`src/rtl/io_handshake_peripheral.sv`:
```
// Byte source/sink partner for the Processor's four-phase ready/ACK I/O ports.
// Optional macro IO_PERIPH_IRQ_EN adds a registered "FIFO non-empty" irq output.
module io_handshake_peripheral #(
   parameter int DEPTH = 4
) (
   input  logic                       clk,
   input  logic                       reset,
   input  logic [7:0]                 tx_data,
   input  logic                       tx_valid,
   output logic                       tx_ready,
   output logic [$clog2(DEPTH+1)-1:0] tx_count,
   output logic [7:0]                 in,
   output logic                       inDataReady,
   input  logic                       inACK,
   input  logic [7:0]                 out,
   input  logic                       outDataReady,
   output logic                       outACK,
   output logic [7:0]                 rx_data,
   output logic                       rx_valid,
   input  logic                       rx_ready
`ifdef IO_PERIPH_IRQ_EN
   ,output logic                      irq
`endif
);

   localparam int AW = (DEPTH > 1) ? $clog2(DEPTH) : 1;
   localparam int CW = $clog2(DEPTH+1);
   localparam logic [AW-1:0] PTR_ONE   = AW'(1);
   localparam logic [CW-1:0] CNT_ONE   = CW'(1);
   localparam logic [CW-1:0] CNT_ZERO  = CW'(0);
   localparam logic [CW-1:0] CNT_FULL  = CW'(DEPTH);

   typedef enum logic [1:0] {
      SRC_IDLE    = 2'd0,
      SRC_PRESENT = 2'd1,
      SRC_WAIT    = 2'd2
   } srcState_t;

   typedef enum logic {
      SNK_IDLE = 1'b0,
      SNK_ACK  = 1'b1
   } snkState_t;

   logic [7:0]    mem_r [DEPTH];
   logic [AW-1:0] wrPtr_r, rdPtr_r;
   logic [CW-1:0] count_r;
   srcState_t     srcState_r, srcNext_s;
   snkState_t     snkState_r, snkNext_s;
   logic          push_s, srcPop_s, srcAck_s, snkCapture_s, snkRelease_s;

   // Readiness comes from the registered count only, so a same-cycle pop never frees a slot.
   assign tx_ready = (count_r != CNT_FULL);
   assign tx_count = count_r;
   assign push_s   = tx_valid && tx_ready;

   // FIFO storage write port
   always_ff @(posedge clk) begin
      if (push_s) begin
         mem_r[wrPtr_r] <= tx_data;
      end
   end

   // FIFO pointers and occupancy
   always_ff @(posedge clk or negedge reset) begin
      if (!reset) begin
         wrPtr_r <= {AW{1'b0}};
         rdPtr_r <= {AW{1'b0}};
         count_r <= CNT_ZERO;
      end else begin
         if (push_s) begin
            wrPtr_r <= wrPtr_r + PTR_ONE;
         end
         if (srcPop_s) begin
            rdPtr_r <= rdPtr_r + PTR_ONE;
         end
         case ({push_s, srcPop_s})
            2'b10:   count_r <= count_r + CNT_ONE;
            2'b01:   count_r <= count_r - CNT_ONE;
            default: count_r <= count_r;
         endcase
      end
   end

   // Source FSM state register
   always_ff @(posedge clk or negedge reset) begin
      if (!reset) begin
         srcState_r <= SRC_IDLE;
      end else begin
         srcState_r <= srcNext_s;
      end
   end

   // Source FSM next-state and pop/ack decisions
   always_comb begin
      srcNext_s = srcState_r;
      srcPop_s  = 1'b0;
      srcAck_s  = 1'b0;
      case (srcState_r)
         SRC_IDLE: begin
            if (count_r != CNT_ZERO) begin
               srcNext_s = SRC_PRESENT;
               srcPop_s  = 1'b1;
            end else begin
               srcNext_s = SRC_IDLE;
            end
         end
         SRC_PRESENT: begin
            if (inACK) begin
               srcNext_s = SRC_WAIT;
               srcAck_s  = 1'b1;
            end else begin
               srcNext_s = SRC_PRESENT;
            end
         end
         SRC_WAIT: begin
            if (!inACK) begin
               srcNext_s = SRC_IDLE;
            end else begin
               srcNext_s = SRC_WAIT;
            end
         end
         default: srcNext_s = SRC_IDLE;
      endcase
   end

   // Source-side registered outputs; 'in' holds its value between transfers
   always_ff @(posedge clk or negedge reset) begin
      if (!reset) begin
         in          <= 8'h00;
         inDataReady <= 1'b0;
      end else if (srcPop_s) begin
         in          <= mem_r[rdPtr_r];
         inDataReady <= 1'b1;
      end else if (srcAck_s) begin
         inDataReady <= 1'b0;
      end
   end

   // Sink FSM state register
   always_ff @(posedge clk or negedge reset) begin
      if (!reset) begin
         snkState_r <= SNK_IDLE;
      end else begin
         snkState_r <= snkNext_s;
      end
   end

   // Sink FSM: capture only from IDLE, so a held outDataReady cannot re-capture
   always_comb begin
      snkNext_s    = snkState_r;
      snkCapture_s = 1'b0;
      snkRelease_s = 1'b0;
      case (snkState_r)
         SNK_IDLE: begin
            if (outDataReady && rx_ready) begin
               snkNext_s    = SNK_ACK;
               snkCapture_s = 1'b1;
            end else begin
               snkNext_s = SNK_IDLE;
            end
         end
         SNK_ACK: begin
            if (!outDataReady) begin
               snkNext_s    = SNK_IDLE;
               snkRelease_s = 1'b1;
            end else begin
               snkNext_s = SNK_ACK;
            end
         end
         default: snkNext_s = SNK_IDLE;
      endcase
   end

   // Sink-side registered outputs
   always_ff @(posedge clk or negedge reset) begin
      if (!reset) begin
         rx_data  <= 8'h00;
         rx_valid <= 1'b0;
         outACK   <= 1'b0;
      end else begin
         rx_valid <= snkCapture_s;
         if (snkCapture_s) begin
            rx_data <= out;
            outACK  <= 1'b1;
         end else if (snkRelease_s) begin
            outACK  <= 1'b0;
         end
      end
   end

`ifdef IO_PERIPH_IRQ_EN
   // Interrupt mirrors FIFO non-empty, one cycle behind the count
   always_ff @(posedge clk or negedge reset) begin
      if (!reset) begin
         irq <= 1'b0;
      end else begin
         irq <= (count_r != CNT_ZERO);
      end
   end
`endif

endmodule
```
`config.mk`:
```
export PLATFORM = ihp-sg13g2
export DESIGN_NAME = io_handshake_peripheral
export DESIGN_NICKNAME = d
export VERILOG_FILES = /design/src/rtl/io_handshake_peripheral.sv
export SDC_FILE = /design/constraint.sdc
export NUM_CORES = 1
export LEC_CHECK = 0
export BUFFER_PORTS_ARGS = -buffer_cell sg13g2_buf_4
export CORE_ASPECT_RATIO = 1.75
export CORE_MARGIN = 30
export CORE_UTILIZATION = 40
export DETAILED_ROUTE_END_ITERATION = 12
export HOLD_SLACK_MARGIN = 0.08
export MAX_ROUTING_LAYER = Metal4
export PLACE_DENSITY = 0.62
export SLEW_MARGIN = 40
export SYNTH_ARGS = -nofsm -noshare
export SYNTH_HDL_FRONTEND = slang
export SYNTH_SLANG_ARGS = --single-unit
```
`constraint.sdc`:
```
create_clock -name clk -period 1.7 [get_ports clk]
set_input_delay 0.255 -clock clk [delete_from_list [all_inputs] [get_ports clk]]
set_output_delay 0.255 -clock clk [all_outputs]
set_load 0.01 [all_outputs]
```
==> report_table.html, run 1 <==
<table>
<tr><th>Metric</th><th>Value</th></tr>
<tr><th colspan="2">Hold path</th></tr>
<tr><td>Min-Delay Endpoint</td><td>snkState_r$_DFF_PN0_</td></tr>
<tr><td>Hold_sp</td><td>outDataReady</td></tr>
<tr><td>Worst hold path cell count</td><td>3</td></tr>
<tr><td>HP Class</td><td>input pin to register</td></tr>
<tr><th colspan="2">Critical path</th></tr>
<tr><td>Top fanout value on the critical path</td><td>8</td></tr>
<tr><td>Number of cells traversed by the worst register-to-register path</td><td>5</td></tr>
<tr><td>Crit path DAT</td><td>1480 ps</td></tr>
<tr><td>Kind of end point of the critical path</td><td>register</td></tr>
<tr><td>Reg-to-Reg End</td><td>mem_r[0][1]$_DFFE_PP_</td></tr>
<tr><td>R2r setup slk</td><td>390 ps</td></tr>
<tr><td>Crit path kind</td><td>register to register</td></tr>
<tr><td>Category of the worst setup path launch point</td><td>register</td></tr>
<tr><td>Startpoint of the most critical register-to-register path</td><td>tx_count[1]$_DFFE_PN0P_</td></tr>
<tr><td>Critical Path RT</td><td>1870 ps</td></tr>
<tr><th colspan="2">Timing</th></tr>
<tr><td>Post-route setup TNS</td><td>0 ps</td></tr>
<tr><td>Number of max-fanout violations in the final report</td><td>1</td></tr>
<tr><td># setup viols final</td><td>0</td></tr>
<tr><td>Worst slew slack as a fraction of its limit</td><td>0.7344</td></tr>
<tr><td>Fin crit period</td><td>1309 ps</td></tr>
<tr><td>Count of final hold-check violations</td><td>0</td></tr>
<tr><td>Worst Clk Skew</td><td>3.925 ps</td></tr>
<tr><td>Upper clock frequency limit</td><td>0.7637 GHz</td></tr>
<tr><td>Final number of max-transition violations</td><td>0</td></tr>
<tr><td>Period Utilization, post-route</td><td>0.7703</td></tr>
<tr><td>RSZ-0062 raised after global routing</td><td>false</td></tr>
<tr><td>Worst hold slack</td><td>125.1 ps</td></tr>
<tr><td>Slew @ Worst Pin</td><td>666.0 ps</td></tr>
<tr><th colspan="2">Global route</th></tr>
<tr><td>Peak-usage layer in the global routing report</td><td>Metal2</td></tr>
<tr><td>Largest net degree at the start of global routing</td><td>17</td></tr>
<tr><td>Overflow left after global routing</td><td>0</td></tr>
<tr><td>Total GRT Usage</td><td>0.05689</td></tr>
<tr><td>Initial antenna violation count</td><td>0</td></tr>
<tr><td>Metal4 demand-to-capacity share in global routing</td><td>0</td></tr>
<tr><td>Metal3 track demand over resource in global routing</td><td>0.05736</td></tr>
<tr><td>Via count of the first global-routing pass</td><td>1751</td></tr>
<tr><td>First-pass GRT wire length</td><td>12450 um</td></tr>
<tr><td>Metal2 Use GR</td><td>0.1132</td></tr>
<tr><th colspan="2">Clock network</th></tr>
<tr><td># clock sinks</td><td>61</td></tr>
<tr><td>Total number of H-tree levels</td><td>4</td></tr>
<tr><td>Post-CTS repair timing setup buffer count</td><td>0</td></tr>
<tr><td>Skew-Pair Late Insertion Delay</td><td>290 ps</td></tr>
<tr><td>Clock buffers created by TritonCTS</td><td>17</td></tr>
<tr><td>Clock tree from TritonCTS</td><td>built</td></tr>
<tr><td>Max Buffers Root-to-Sink</td><td>2</td></tr>
<tr><td>CTS resizes</td><td>0</td></tr>
<tr><td>Clock-pin slew of the registers on the worst-case setup and hold paths</td><td>30 ps</td></tr>
<tr><td>Count of hold buffers inserted by post-cts repair</td><td>0</td></tr>
<tr><td>Buffer type at the clock tree root</td><td>sg13g2_buf_8</td></tr>
<tr><th colspan="2">Cells and area</th></tr>
<tr><td>Proportion of layout cells with a drive suffix above 1</td><td>0.2491</td></tr>
<tr><td>Diode insertion count for antenna repair</td><td>0</td></tr>
<tr><td>Area occupied by multi-input gates</td><td>1620 um^2</td></tr>
<tr><td>Sequential cell area</td><td>2988 um^2</td></tr>
<tr><td># fillers</td><td>598</td></tr>
<tr><td>Final standard cell area without fillers</td><td>6367 um^2</td></tr>
<tr><td>Layout overhead on the synthesized area</td><td>33.07%</td></tr>
<tr><td>Total Nets Final</td><td>294</td></tr>
<tr><th colspan="2">Place</th></tr>
<tr><td>Placed wire-length estimate</td><td>6202 um</td></tr>
<tr><td>Dpl cell area</td><td>5601 um^2</td></tr>
<tr><td>Count of buffers inserted at the top-level ports</td><td>44</td></tr>
<tr><td>RD Place Congestion</td><td>0.6035</td></tr>
<tr><th colspan="2">Logic synthesis</th></tr>
<tr><td>Synthesized area</td><td>4785 um^2</td></tr>
<tr><td>Multiplexer area fraction after synthesis</td><td>0.2499</td></tr>
<tr><td>Area fraction in compound gates after synthesis</td><td>0.02844</td></tr>
<tr><td>Post-synthesis simple-gate area fraction</td><td>0.04513</td></tr>
<tr><td>Syn Area/Cell</td><td>27.34 um^2</td></tr>
<tr><td>Sequential share of the synthesized area</td><td>0.6246</td></tr>
<tr><td>Number of distinct standard cells referenced by the synthesized netlist</td><td>30</td></tr>
<tr><td>Number of warning messages in the yosys log</td><td>1</td></tr>
<tr><td>Mapped Cells</td><td>175</td></tr>
<tr><td>Xor-xnor portion of the synthesized cell area</td><td>0.01517</td></tr>
<tr><td>Yosys reg bits</td><td>61</td></tr>
<tr><td>Dominant combinational cell family by area after synthesis</td><td>multiplexers</td></tr>
<tr><th colspan="2">Power and ir drop</th></tr>
<tr><td>Power per standard cell area</td><td>1017 nW/um^2</td></tr>
<tr><td>LEAKAGE</td><td>398.5 nW</td></tr>
<tr><td>VDD IR-drop max</td><td>6.067 mV</td></tr>
<tr><th colspan="2">Floorplan</th></tr>
<tr><td>DIE HEIGHT</td><td>204.7 um</td></tr>
<tr><td>Well Taps</td><td>0</td></tr>
<tr><td>Horizontal die dimension</td><td>142.7 um</td></tr>
<tr><td>Total Die Area</td><td>29200 um^2</td></tr>
<tr><td>Area of the core</td><td>11790 um^2</td></tr>
<tr><td>Starting Density</td><td>0.4058</td></tr>
<tr><td>Count of boundary I/O pins</td><td>45</td></tr>
<tr><td>Std-Cell Rows</td><td>38</td></tr>
<tr><th colspan="2">Flow run</th></tr>
<tr><td>Max_cap viols</td><td>0</td></tr>
<tr><th colspan="2">Status</th></tr>
<tr><td>Outcome</td><td>finished, violations left</td></tr>
<tr><td>Violations in the final reports</td><td>fanout limit</td></tr>
<tr><th colspan="2">Routing</th></tr>
<tr><td>Drt drc</td><td>0</td></tr>
<tr><td>Average routed wire per standard cell</td><td>29.65 um</td></tr>
<tr><td>Antenna violation net count after detailed routing</td><td>0</td></tr>
<tr><td>Detailed-route vias per instance</td><td>5.692</td></tr>
<tr><td>Number of detailed-routing iterations run before antenna repair</td><td>4</td></tr>
<tr><td>Drt initial violations</td><td>72</td></tr>
<tr><td>Vias</td><td>1554</td></tr>
<tr><td>Aggregate routed wire length</td><td>8095 um</td></tr>
</table>
[placed cells by master (no fill, tap or decap), types with 2 or more instances in the layout]
cell              n
sg13g2_nand2_1    4
sg13g2_buf_1      9
sg13g2_buf_2      2
sg13g2_mux4_1     8
sg13g2_buf_4     44
sg13g2_tiehi     32
sg13g2_nand2b_1   3
sg13g2_xnor2_1    3
sg13g2_buf_16    16
sg13g2_or2_1      2
sg13g2_inv_1     10
sg13g2_xor2_1     2
sg13g2_nor2b_1    3
sg13g2_mux2_1    48
sg13g2_dfrbpq_1  61
sg13g2_o21ai_1    5
sg13g2_nor2_1     3
sg13g2_a21o_1     2
sg13g2_nor3_1     2
sg13g2_a21oi_1    4
[final cells by class]
class                      count  area share
inverter                       7    0.005985
clock buffer                  17      0.1177
clock inverter                 3    0.002565
multi-input combinational     98      0.2545
sequential                    61      0.4694
timing repair buffer          55      0.1134
tie                           32     0.03648
[worst max-delay path by stage]
stage / startpoint / to / slack [ps] / cells after the start
after floorplan: tx_count[0]$_DFFE_PN0P_ / mem_r[0][0]$_DFFE_PP_ / 680 / 6
after global placement: tx_valid / mem_r[2][4]$_DFFE_PP_ / 360 / 3
after detailed placement: tx_valid / mem_r[2][4]$_DFFE_PP_ / 350 / 3
after CTS: tx_count[1]$_DFFE_PN0P_ / mem_r[0][1]$_DFFE_PP_ / 360 / 5
after global routing: tx_count[1]$_DFFE_PN0P_ / mem_r[0][1]$_DFFE_PP_ / 290 / 5
final: tx_count[1]$_DFFE_PN0P_ / mem_r[0][1]$_DFFE_PP_ / 390 / 5
[synth_stat cells]
master           count  area share
sg13g2_a221oi_1      1      0.0030
sg13g2_buf_8         1      0.0049
sg13g2_inv_1         7      0.0080
sg13g2_nor2b_1       3      0.0057
sg13g2_tiehi         1      0.0015
sg13g2_xnor2_1       3      0.0091
sg13g2_nand2_1       4      0.0061
sg13g2_dfrbpq_1     61        0.62
sg13g2_buf_4         2      0.0061
sg13g2_nand2b_1      3      0.0057
sg13g2_nor3_1        2      0.0038
sg13g2_or2_1         2      0.0038
sg13g2_nor4_1        1      0.0023
sg13g2_or3_1         1      0.0027
sg13g2_buf_16        1      0.0095
sg13g2_o21ai_1       5      0.0095
sg13g2_mux2_1       48        0.18
sg13g2_nor2_1        3      0.0046
sg13g2_mux2_2        1      0.0042
sg13g2_and4_2        1      0.0034
sg13g2_buf_1         2      0.0030
sg13g2_buf_2         2      0.0038
sg13g2_nor2b_2       1      0.0027
sg13g2_nand2_2       1      0.0023
sg13g2_mux4_1        8       0.064
sg13g2_xor2_1        2      0.0061
sg13g2_a21oi_1       4      0.0076
sg13g2_a21o_1        2      0.0053
sg13g2_a21oi_2       1      0.0030
sg13g2_nand4_1       1      0.0023
[registers in the layout (all words and copies together) (netlist names), 2 cells and up]
register,flops
in,8
mem_r,32
rdPtr_r,2
rx_data,8
srcState_r,2
tx_count,3
wrPtr_r,2
[power by group]
part	internal, W	total [W]	switching [W]
logic	0.000949	0.00146	0.000512
registers	0.00283	0.00310	0.000269
clock network	0.00141	0.00192	0.000506
[metrics by stage]
step           setup slack [ps]  power (W)  instances    util
3_3_place_gp              362.3   0.004582        253  0.4751
6_report                  390.5   0.006474        273  0.5400
2_1_floorplan             676.8   0.004144        206       -
5_1_grt                   290.8   0.006760        273  0.5400
3_5_place_dp              349.8   0.004601        253  0.4751
4_1_cts                   360.1   0.006554        273  0.5400
[per-layer routing]
layer / share of wire / wire length (um)
Metal4: 0.0075 / 61
Metal2: 0.60 / 4872
Metal3: 0.39 / 3161
Metal5: 0 / 0
[critical path: stages (launching register included)]
cell and delay, ps:
sg13g2_dfrbpq_1 170, sg13g2_buf_1 130, sg13g2_or2_1 130, sg13g2_o21ai_1 180, sg13g2_or3_1 350, sg13g2_mux2_1 230
[cells by family (layout without fill, tap and decap cells)]
kind of cell | count (synthesis) | after routing
flip-flops | 61 | 61
multiplexers | 57 | 57
AND/OR/NAND/NOR | 23 | 23
buffers and inverters | 15 | 82
AO/OA/AOI/OAI | 13 | 13
XOR/XNOR | 5 | 5
other | 1 | 32
Power figures use the tool's default switching activity.
==> run 2, diff against run 1 <==
--- a/config.mk
+++ b/config.mk
@@ -5,6 +5,7 @@
 export SDC_FILE = /design/constraint.sdc
 export NUM_CORES = 1
 export LEC_CHECK = 0
+export ABC_AREA = 1
 export BUFFER_PORTS_ARGS = -buffer_cell sg13g2_buf_4
 export CORE_ASPECT_RATIO = 1.75
 export CORE_MARGIN = 30
@@ -12,7 +13,7 @@
 export DETAILED_ROUTE_END_ITERATION = 12
 export HOLD_SLACK_MARGIN = 0.08
 export MAX_ROUTING_LAYER = Metal4
-export PLACE_DENSITY = 0.62
+export PLACE_DENSITY = 0.64
 export SLEW_MARGIN = 40
 export SYNTH_ARGS = -nofsm -noshare
 export SYNTH_HDL_FRONTEND = slang
==> constraint.sdc (replaced) <==
create_clock -name clk -period 1.1 [get_ports clk]
set_input_delay 0.165 -clock clk [delete_from_list [all_inputs] [get_ports clk]]
set_output_delay 0.165 -clock clk [all_outputs]
set_load 0.01 [all_outputs]
==> run 2 against run 1 <==
Compared with the run above:
- the flow still finishes with violations (fanout limit)
- critical endpoint is now rx_data[5]$_DFFE_PN0P_
- clock power grew 55%
- first-iteration DRC count grew 2.8%
- synthesized cell count grew 62%
- sequential share of layout area shrank 3.5 points
- largest power group unchanged
- area after synthesis grew 4.3%
- wire length grew 14%
==> report_table.html, run 2 <==
<table>
<tr><th>Metric</th><th>Value</th></tr>
<tr><th colspan="2">Status</th></tr>
<tr><td>Outcome</td><td>finished, violations left</td></tr>
<tr><td>Violations in the final reports</td><td>fanout limit</td></tr>
<tr><th colspan="2">Global route</th></tr>
<tr><td>Overflow left after global routing</td><td>0 (unchanged)</td></tr>
<tr><td>Via count of the first global-routing pass</td><td>2227 (+27%)</td></tr>
<tr><td>Initial antenna violation count</td><td>0 (unchanged)</td></tr>
<tr><td>First-pass GRT wire length</td><td>14260 um (+15%)</td></tr>
<tr><td>Total GRT Usage</td><td>0.06172 (+0.004823)</td></tr>
<tr><td>Largest net degree at the start of global routing</td><td>17 (unchanged)</td></tr>
<tr><th colspan="2">Cells and area</th></tr>
<tr><td>Layout overhead on the synthesized area</td><td>37.99%</td></tr>
<tr><td>Max reg flops</td><td>32 (unchanged)</td></tr>
<tr><td>Most common cell after layout, fill and taps aside</td><td>sg13g2_o21ai_1</td></tr>
<tr><td>Total Nets Final</td><td>429 (+46%)</td></tr>
<tr><td>Registers with the most flip-flops</td><td>mem_r: 32 flops, in: 8 flops, rx_data: 8 flops</td></tr>
<tr><td>Proportion of layout cells with a drive suffix above 1</td><td>0.1961 (-0.05301)</td></tr>
<tr><td>Diode insertion count for antenna repair</td><td>0 (unchanged)</td></tr>
<tr><td>Most flops, register</td><td>mem_r</td></tr>
<tr><td>Finished Core Util</td><td>0.5562 (+0.01618)</td></tr>
<tr><td>Commonest cells after routing, fill and taps aside</td><td>66 x sg13g2_o21ai_1, 61 x sg13g2_dfrbpq_1, 49 x sg13g2_nand2_1</td></tr>
<tr><td># fillers</td><td>668 (+12%)</td></tr>
<tr><th colspan="2">Hold path</th></tr>
<tr><td>Worst hold path cell count</td><td>3 (unchanged)</td></tr>
<tr><td>HP Class</td><td>input pin to register</td></tr>
<tr><th colspan="2">Power and ir drop</th></tr>
<tr><td>LEAKAGE</td><td>400.3 nW (+0.45%)</td></tr>
<tr><td>Power per standard cell area</td><td>1430 nW/um^2 (+41%)</td></tr>
<tr><td>VDD IR-drop max</td><td>25.07 mV (+310%)</td></tr>
<tr><th colspan="2">Timing</th></tr>
<tr><td>Number of max-fanout violations in the final report</td><td>1 (unchanged)</td></tr>
<tr><td>Period Utilization, post-route</td><td>0.9508</td></tr>
<tr><td>Slew @ Worst Pin</td><td>227.2 ps (-438.8 ps)</td></tr>
<tr><td>Worst hold slack</td><td>117.6 ps (-7.492 ps)</td></tr>
<tr><td>Post-route setup TNS</td><td>0 ps (unchanged)</td></tr>
<tr><td>RSZ-0062 raised after global routing</td><td>false</td></tr>
<tr><td>Final number of max-transition violations</td><td>0 (unchanged)</td></tr>
<tr><td># setup viols final</td><td>0 (unchanged)</td></tr>
<tr><td>Worst Clk Skew</td><td>3.254 ps (-0.6718 ps)</td></tr>
<tr><td>Fin crit period</td><td>1046 ps</td></tr>
<tr><td>Setup slack after layout</td><td>54.07 ps (-336.5 ps)</td></tr>
<tr><td>Count of final hold-check violations</td><td>0 (unchanged)</td></tr>
<tr><td>Upper clock frequency limit</td><td>0.9561 GHz</td></tr>
<tr><td>Worst slew slack as a fraction of its limit</td><td>0.9094 (+0.1750)</td></tr>
<tr><th colspan="2">Routing</th></tr>
<tr><td>Antenna violation net count after detailed routing</td><td>0 (unchanged)</td></tr>
<tr><td>Drt drc</td><td>0 (unchanged)</td></tr>
<tr><td>Routed Metal2 length</td><td>5648 um (+16%)</td></tr>
<tr><td>Sum of Metal4 wire segment lengths after detailed routing</td><td>107 um (+75%)</td></tr>
<tr><td>Metal3 wirelength from detailed routing</td><td>3482 um (+10%)</td></tr>
<tr><td>Vias</td><td>2143 (+38%)</td></tr>
<tr><td>Detailed-route vias per instance</td><td>5.252 (-7.7%)</td></tr>
<tr><td>Average routed wire per standard cell</td><td>22.64 um (-24%)</td></tr>
<tr><td>Aggregate routed wire length</td><td>9238 um (+14%)</td></tr>
<tr><td>Number of detailed-routing iterations run before antenna repair</td><td>4 (unchanged)</td></tr>
<tr><td>Drt initial violations</td><td>74 (+2.8%)</td></tr>
<tr><th colspan="2">Floorplan</th></tr>
<tr><td>Starting Density</td><td>0.4031 (-0.002740)</td></tr>
<tr><td>Area of the core</td><td>12380 um^2 (+5.0%)</td></tr>
<tr><td>Horizontal die dimension</td><td>144.4 um (+1.2%)</td></tr>
<tr><td>Well Taps</td><td>0 (unchanged)</td></tr>
<tr><td>Total Die Area</td><td>30010 um^2 (+2.8%)</td></tr>
<tr><td>DIE HEIGHT</td><td>207.8 um (+1.5%)</td></tr>
<tr><td>Count of boundary I/O pins</td><td>45 (unchanged)</td></tr>
<tr><td>Std-Cell Rows</td><td>39 (+2.6%)</td></tr>
<tr><th colspan="2">Clock network</th></tr>
<tr><td>Total number of H-tree levels</td><td>4 (unchanged)</td></tr>
<tr><td>Skew-Pair Late Insertion Delay</td><td>290 ps (about the same)</td></tr>
<tr><td>Clock-pin slew of the registers on the worst-case setup and hold paths</td><td>30 ps (about the same)</td></tr>
<tr><td>Max Buffers Root-to-Sink</td><td>2 (unchanged)</td></tr>
<tr><td>Clock buffers created by TritonCTS</td><td>17 (unchanged)</td></tr>
<tr><td>CTS resizes</td><td>0 (unchanged)</td></tr>
<tr><td># clock sinks</td><td>61 (unchanged)</td></tr>
<tr><td>Clock tree from TritonCTS</td><td>built</td></tr>
<tr><td>Buffer type at the clock tree root</td><td>sg13g2_buf_8</td></tr>
<tr><th colspan="2">Logic synthesis</th></tr>
<tr><td>Number of distinct standard cells referenced by the synthesized netlist</td><td>24 (-20%)</td></tr>
<tr><td>Multiplexer area fraction after synthesis</td><td>0.02908 (-0.2208)</td></tr>
<tr><td>Top cells by area, synth</td><td>sg13g2_dfrbpq_1 60%, sg13g2_o21ai_1 12%, sg13g2_nand2_1 7.1%</td></tr>
<tr><td>Most common cell in the netlist</td><td>sg13g2_o21ai_1</td></tr>
<tr><td>Post-synthesis simple-gate area fraction</td><td>0.1174 (+0.07228)</td></tr>
<tr><td>Dominant combinational cell family by area after synthesis</td><td>compound AO/OA/AOI/OAI gates</td></tr>
<tr><td>Yosys reg bits</td><td>61 (unchanged)</td></tr>
<tr><td>List of most frequent post-synthesis cells</td><td>66 x sg13g2_o21ai_1, 61 x sg13g2_dfrbpq_1, 49 x sg13g2_nand2_1</td></tr>
<tr><td>Primary FF master, synth</td><td>sg13g2_dfrbpq_1</td></tr>
<tr><td>Area fraction in compound gates after synthesis</td><td>0.1494 (+0.1210)</td></tr>
<tr><td>Syn Area/Cell</td><td>17.58 um^2 (-36%)</td></tr>
<tr><td>Area share of the largest cell type after synthesis</td><td>0.5987 (-0.02588)</td></tr>
<tr><td>Number of warning messages in the yosys log</td><td>1 (unchanged)</td></tr>
<tr><td>Sequential share of the synthesized area</td><td>0.5987 (-0.02588)</td></tr>
<tr><td>Synthesized area</td><td>4991 um^2 (+4.3%)</td></tr>
<tr><td>Mapped Cells</td><td>284 (+62%)</td></tr>
<tr><td>Xor-xnor portion of the synthesized cell area</td><td>0.01454 (-0.0006286)</td></tr>
<tr><td>Dominant cell type by area after synthesis</td><td>sg13g2_dfrbpq_1</td></tr>
<tr><th colspan="2">Critical path</th></tr>
<tr><td>Kind of end point of the critical path</td><td>register</td></tr>
<tr><td>Category of the worst setup path launch point</td><td>input pin</td></tr>
<tr><td>Number of cells traversed by the worst register-to-register path</td><td>7 (+2)</td></tr>
<tr><td>Top fanout value on the critical path</td><td>7 (-1)</td></tr>
<tr><td>Crit path DAT</td><td>1210 ps (-270 ps)</td></tr>
<tr><td>Critical Path RT</td><td>1270 ps (-600 ps)</td></tr>
<tr><td>Crit path kind</td><td>input pin to register</td></tr>
<tr><th colspan="2">Place</th></tr>
<tr><td>Count of buffers inserted at the top-level ports</td><td>44 (unchanged)</td></tr>
<tr><td>RD Place Congestion</td><td>0.6514 (+7.9%)</td></tr>
<tr><td>Placed wire-length estimate</td><td>7075 um (+14%)</td></tr>
<tr><td>Worst setup slack before clock tree synthesis</td><td>128.8 ps (-221.0 ps)</td></tr>
<tr><th colspan="2">Flow run</th></tr>
<tr><td>Max_cap viols</td><td>0 (unchanged)</td></tr>
</table>
[run 2: cell families (layout without fill, tap and decap cells)]
kind of cell              after synthesis  count (layout)
AOI/OAI and AO/OA                      81              81
xor gates and xnor gates                5               5
buffers and inverters                  52             145
DFF                                    61              61
muxes                                   8               8
other                                   1              32
and+or+nand+nor                        76              76
[run 2: critical path, stage by stage]
cell                  delay [ps]
sg13g2_dlygate4sd3_1         350
sg13g2_buf_4                  90
sg13g2_inv_1                  50
sg13g2_nor3_1                120
sg13g2_buf_1                 220
sg13g2_mux2_1                220
[run 2: routing by layer]
metal / share of wire / GRT usage / vias to the layer above
Metal4: 0.012 / 0.0007692 / 0
Metal3: 0.38 / 0.05957 / 20
Metal5: 0 / - / -
Metal1: - / - / 1184
Metal2: 0.61 / 0.1255 / 939
[run 2: timing repair]
item,4_1_cts,5_1_grt
setup buffers,0,0
hold buffers,11,1
endpoints found under the hold margin,12,1
[run 2: stage by stage]
stage | cell area [um^2] | total power (W) | instances
2_1_floorplan | 5216 | 0.006024 | 315
3_3_place_gp | 5926 | 0.006846 | 376
3_5_place_dp | 5926 | 0.006894 | 376
4_1_cts | 6871 | 0.009931 | 407
5_1_grt | 6887 | 0.01033 | 408
6_report | 6887 | 0.009852 | 408
[run 2: area by class of cell]
cell class / count / area, um^2 / share of cell area
timing repair buffer: 87 / 1143 / 0.1660
clock inverter: 3 / 16.33 / 0.002371
multi-input combinational: 170 / 1549 / 0.2250
sequential: 61 / 2988 / 0.4339
clock buffer: 17 / 749.3 / 0.1088
inverter: 38 / 208.7 / 0.03030
tie: 32 / 232.2 / 0.03372
[run 2: worst paths after layout]
check | slack (ps) | startpoint | end
max | 50 | outDataReady | rx_data[5]$_DFFE_PN0P_
min | 120 | tx_data[0] | mem_r[0][0]$_DFFE_PP_
max reg2reg | 70 | tx_count[0]$_DFFE_PN0P_ | mem_r[1][6]$_DFFE_PP_
min reg2reg | 290 | srcState_r[0]$_DFF_PN0_ | srcState_r[1]$_DFF_PN0_
max in group asynchronous | 350 | reset | in[0]$_DFFE_PN0P_
min in group asynchronous | 450 | reset | tx_count[2]$_DFFE_PN0P_
[run 2: power breakdown]
group,total [W],internal (W),switching [W]
clock network,0.00297,0.00218,0.000787
registers,0.00459,0.00426,0.000328
logic,0.00229,0.00106,0.00124
==> run 3, diff against run 2 <==
--- a/config.mk
+++ b/config.mk
@@ -13,7 +13,7 @@
 export DETAILED_ROUTE_END_ITERATION = 12
 export HOLD_SLACK_MARGIN = 0.08
 export MAX_ROUTING_LAYER = Metal4
-export PLACE_DENSITY = 0.64
+export PLACE_DENSITY = 0.62
 export SLEW_MARGIN = 40
 export SYNTH_ARGS = -nofsm -noshare
 export SYNTH_HDL_FRONTEND = slang
==> constraint.sdc (replaced) <==
create_clock -name clk -period 1.2 [get_ports clk]
set_input_delay 0.18 -clock clk [delete_from_list [all_inputs] [get_ports clk]]
set_output_delay 0.18 -clock clk [all_outputs]
set_load 0.01 [all_outputs]
==> run 3 against run 2 <==
Compared with the run above:
- the run still ends with fanout limit unresolved
- first-iteration DRC count grew 24%
- count of clock-buffer cells in the layout unchanged
- non-clock buffer count fell by 1
- sequential share of layout area is 0.11 points higher
- total power shrank 8.8%
- sequential power shrank 7.8%
- combinational power fell by 11%
- utilization down 0.15 points
- largest cell class unchanged
- highest routed layer unchanged
==> report_table.html, run 3 (synthesis gave the netlist of run 2 again) <==
<table>
<tr><th>Metric</th><th>Value</th></tr>
<tr><th colspan="2">Status</th></tr>
<tr><td>Outcome</td><td>finished, violations left</td></tr>
<tr><td>Violations in the final reports</td><td>fanout limit</td></tr>
<tr><th colspan="2">Cells and area</th></tr>
<tr><td>Layout overhead on the synthesized area</td><td>37.62%</td></tr>
<tr><td>Most common cell after layout, fill and taps aside</td><td>sg13g2_o21ai_1</td></tr>
<tr><td>Max reg flops</td><td>32 (unchanged)</td></tr>
<tr><td>Commonest cells after routing, fill and taps aside</td><td>66 x sg13g2_o21ai_1, 61 x sg13g2_dfrbpq_1, 49 x sg13g2_nand2_1</td></tr>
<tr><td>Total Nets Final</td><td>428 (-0.23%)</td></tr>
<tr><td>Most flops, register</td><td>mem_r</td></tr>
<tr><td>Sequential cell area</td><td>2988 um^2 (unchanged)</td></tr>
<tr><td>Proportion of layout cells with a drive suffix above 1</td><td>0.1818 (-0.01426)</td></tr>
<tr><td># fillers</td><td>677 (+1.3%)</td></tr>
<tr><td>Finished Core Util</td><td>0.5547 (-0.001465)</td></tr>
<tr><td>Area occupied by multi-input gates</td><td>1549 um^2 (unchanged)</td></tr>
<tr><td>Diode insertion count for antenna repair</td><td>0 (unchanged)</td></tr>
<tr><td>Registers with the most flip-flops</td><td>mem_r: 32 flops, in: 8 flops, rx_data: 8 flops</td></tr>
<tr><td>Final standard cell count with taps included and fillers excluded</td><td>407 (-0.25%)</td></tr>
<tr><th colspan="2">Critical path</th></tr>
<tr><td>Critical Path RT</td><td>1370 ps (+100 ps)</td></tr>
<tr><td>Critical path cell sequence</td><td>dlygate4sd3_1 &gt; buf_4 &gt; inv_1 &gt; nor3_1 &gt; buf_4 &gt; mux2_1</td></tr>
<tr><td>Number of cells traversed by the worst register-to-register path</td><td>5 (-2)</td></tr>
<tr><td>Highest-delay cell along the critical path</td><td>sg13g2_dlygate4sd3_1</td></tr>
<tr><td>CP dominant cell by count</td><td>sg13g2_buf_4</td></tr>
<tr><td>Crit path DAT</td><td>1290 ps (+80 ps)</td></tr>
<tr><td>Kind of end point of the critical path</td><td>register</td></tr>
<tr><td>Top fanout value on the critical path</td><td>8 (+1)</td></tr>
<tr><td>Crit path kind</td><td>input pin to register</td></tr>
<tr><td>CP peak stage delay</td><td>350 ps (about the same)</td></tr>
<tr><td>Category of the worst setup path launch point</td><td>input pin</td></tr>
<tr><td>Number of buffer and inverter stages on the critical path</td><td>4 (unchanged)</td></tr>
<tr><td>Family of cells with the greatest summed delay on the critical path</td><td>buffers and inverters</td></tr>
<tr><td>Stages on the worst setup path</td><td>6 (unchanged)</td></tr>
<tr><th colspan="2">Place</th></tr>
<tr><td>RD Place Congestion</td><td>0.6395 (-1.8%)</td></tr>
<tr><td>Instance count after placement with tap cells included</td><td>375 (-0.27%)</td></tr>
<tr><td>Count of buffers inserted at the top-level ports</td><td>44 (unchanged)</td></tr>
<tr><td>Placed wire-length estimate</td><td>7055 um (-0.29%)</td></tr>
<tr><th colspan="2">Power and ir drop</th></tr>
<tr><td>VDD IR-drop max</td><td>6.225 mV (-75%)</td></tr>
<tr><td>LEAKAGE</td><td>399.8 nW (-0.12%)</td></tr>
<tr><td>Power per standard cell area</td><td>1308 nW/um^2 (-8.6%)</td></tr>
<tr><th colspan="2">Floorplan</th></tr>
<tr><td>Area of the core</td><td>12380 um^2 (unchanged)</td></tr>
<tr><td>Count of boundary I/O pins</td><td>45 (unchanged)</td></tr>
<tr><td>Horizontal die dimension</td><td>144.4 um (unchanged)</td></tr>
<tr><td>Well Taps</td><td>0 (unchanged)</td></tr>
<tr><td>DIE HEIGHT</td><td>207.8 um (unchanged)</td></tr>
<tr><td>Starting Density</td><td>0.4031 (unchanged)</td></tr>
<tr><td>Std-Cell Rows</td><td>39 (unchanged)</td></tr>
<tr><td>Total Die Area</td><td>30010 um^2 (unchanged)</td></tr>
<tr><th colspan="2">Clock network</th></tr>
<tr><td>Clock-pin slew of the registers on the worst-case setup and hold paths</td><td>30 ps (about the same)</td></tr>
<tr><td>Clock tree from TritonCTS</td><td>built</td></tr>
<tr><td>Buffer type at the clock tree root</td><td>sg13g2_buf_8</td></tr>
<tr><td>Skew-Pair Late Insertion Delay</td><td>290 ps (about the same)</td></tr>
<tr><td>Total number of H-tree levels</td><td>4 (unchanged)</td></tr>
<tr><td>Clock buffers created by TritonCTS</td><td>17 (unchanged)</td></tr>
<tr><td>Post-CTS repair timing setup buffer count</td><td>0 (unchanged)</td></tr>
<tr><td># clock sinks</td><td>61 (unchanged)</td></tr>
<tr><td>Max Buffers Root-to-Sink</td><td>2 (unchanged)</td></tr>
<tr><th colspan="2">Global route</th></tr>
<tr><td>Overflow left after global routing</td><td>0 (unchanged)</td></tr>
<tr><td>Total GRT Usage</td><td>0.06209 (+0.0003685)</td></tr>
<tr><td>Initial antenna violation count</td><td>0 (unchanged)</td></tr>
<tr><td>First-pass GRT wire length</td><td>14390 um (+0.90%)</td></tr>
<tr><td>Largest net degree at the start of global routing</td><td>17 (unchanged)</td></tr>
<tr><td>Via count of the first global-routing pass</td><td>2219 (-0.36%)</td></tr>
<tr><th colspan="2">Hold path</th></tr>
<tr><td>Worst hold path cell count</td><td>3 (unchanged)</td></tr>
<tr><td>HP Class</td><td>input pin to register</td></tr>
<tr><th colspan="2">Timing</th></tr>
<tr><td>Final number of max-transition violations</td><td>0 (unchanged)</td></tr>
<tr><td># setup viols final</td><td>0 (unchanged)</td></tr>
<tr><td>Fin crit period</td><td>1121 ps</td></tr>
<tr><td>Count of final hold-check violations</td><td>0 (unchanged)</td></tr>
<tr><td>Post-route setup TNS</td><td>0 ps (unchanged)</td></tr>
<tr><td>RSZ-0062 raised after global routing</td><td>false</td></tr>
<tr><td>Worst Clk Skew</td><td>3.425 ps (+0.1717 ps)</td></tr>
<tr><td>Period Utilization, post-route</td><td>0.9344</td></tr>
<tr><td>Worst hold slack</td><td>122.8 ps (+5.202 ps)</td></tr>
<tr><td>Worst slew slack as a fraction of its limit</td><td>0.8957 (-0.01367)</td></tr>
<tr><td>Slew @ Worst Pin</td><td>261.5 ps (+34.28 ps)</td></tr>
<tr><td>Upper clock frequency limit</td><td>0.8918 GHz</td></tr>
<tr><td>Number of max-fanout violations in the final report</td><td>1 (unchanged)</td></tr>
<tr><th colspan="2">Routing</th></tr>
<tr><td>Drt initial violations</td><td>92 (+24%)</td></tr>
<tr><td>Number of detailed-routing iterations run before antenna repair</td><td>4 (unchanged)</td></tr>
<tr><td>Detailed-route vias per instance</td><td>5.155 (-1.9%)</td></tr>
<tr><td>Antenna violation net count after detailed routing</td><td>0 (unchanged)</td></tr>
<tr><td>Drt drc</td><td>0 (unchanged)</td></tr>
<tr><td>Aggregate routed wire length</td><td>9145 um (-1.0%)</td></tr>
<tr><td>Average routed wire per standard cell</td><td>22.47 um (-0.76%)</td></tr>
<tr><td>Vias</td><td>2098 (-2.1%)</td></tr>
<tr><th colspan="2">Flow run</th></tr>
<tr><td>Max_cap viols</td><td>0 (unchanged)</td></tr>
</table>
[run 3: cell types whose count changed in the layout (fill, tap and decap cells not counted), sizes merged]
cell  previous run  this run
buf             92        91
[run 3: worst min-delay path, cell delays in order]
cell and delay, ps:
sg13g2_buf_4 60, sg13g2_inv_1 70, sg13g2_o21ai_1 70
[run 3: report_power, final]
part / switching [W] / internal, W / total [W]
sequential: 0.000323 / 0.00391 / 0.00423
combinational: 0.00110 / 0.000935 / 0.00203
clock: 0.000722 / 0.00200 / 0.00272
[run 3: stage by stage]
stage | area, um^2 | setup WS (ps) | power, W
after CTS | 6804 | 76.31 | 0.009052
after global routing | 6869 | 15.63 | 0.009483
after floorplan | 5216 | 292.9 | 0.005522
after global placement | 5908 | 158.3 | 0.006226
after detailed placement | 5908 | 122.5 | 0.006289
final | 6869 | 78.73 | 0.008984
[run 3: layout make-up]
class,count,share of cell area
Sequential cell,61,0.4350
Multi-Input combinational cell,170,0.2256
Timing Repair Buffer,86,0.1638
Clock buffer,17,0.1091
Tie cell,32,0.03381
Inverter,38,0.03038
Clock inverter,3,0.002377
[run 3: repair_timing]
item | in CTS | in global routing
hold buffers | 8 | 4
endpoints found under the setup margin | 0 | 0
resized for setup | 0 | 0
endpoints found under the hold margin | 8 | 4
[run 3: worst paths after layout]
path | start | endpoint | slack, ps
max | outDataReady | rx_data[3]$_DFFE_PN0P_ | 80
min | tx_data[0] | mem_r[1][0]$_DFFE_PP_ | 120
max reg2reg | tx_count[0]$_DFFE_PN0P_ | mem_r[2][2]$_DFFE_PP_ | 130
min reg2reg | srcState_r[0]$_DFF_PN0_ | srcState_r[1]$_DFF_PN0_ | 280
max in group asynchronous | reset | wrPtr_r[1]$_DFFE_PN0P_ | 440
min in group asynchronous | reset | rdPtr_r[0]$_DFFE_PN0P_ | 460
[run 3: layer usage]
layer | share of wire | wire length (um) | global-route usage | vias to the layer above
Metal2 | 0.60 | 5498 | 0.1231 | 904
Metal5 | 0 | 0 | - | -
Metal1 | - | - | - | 1186
Metal3 | 0.40 | 3619 | 0.06290 | 8
Metal4 | 0.0028 | 26 | 0 | 0
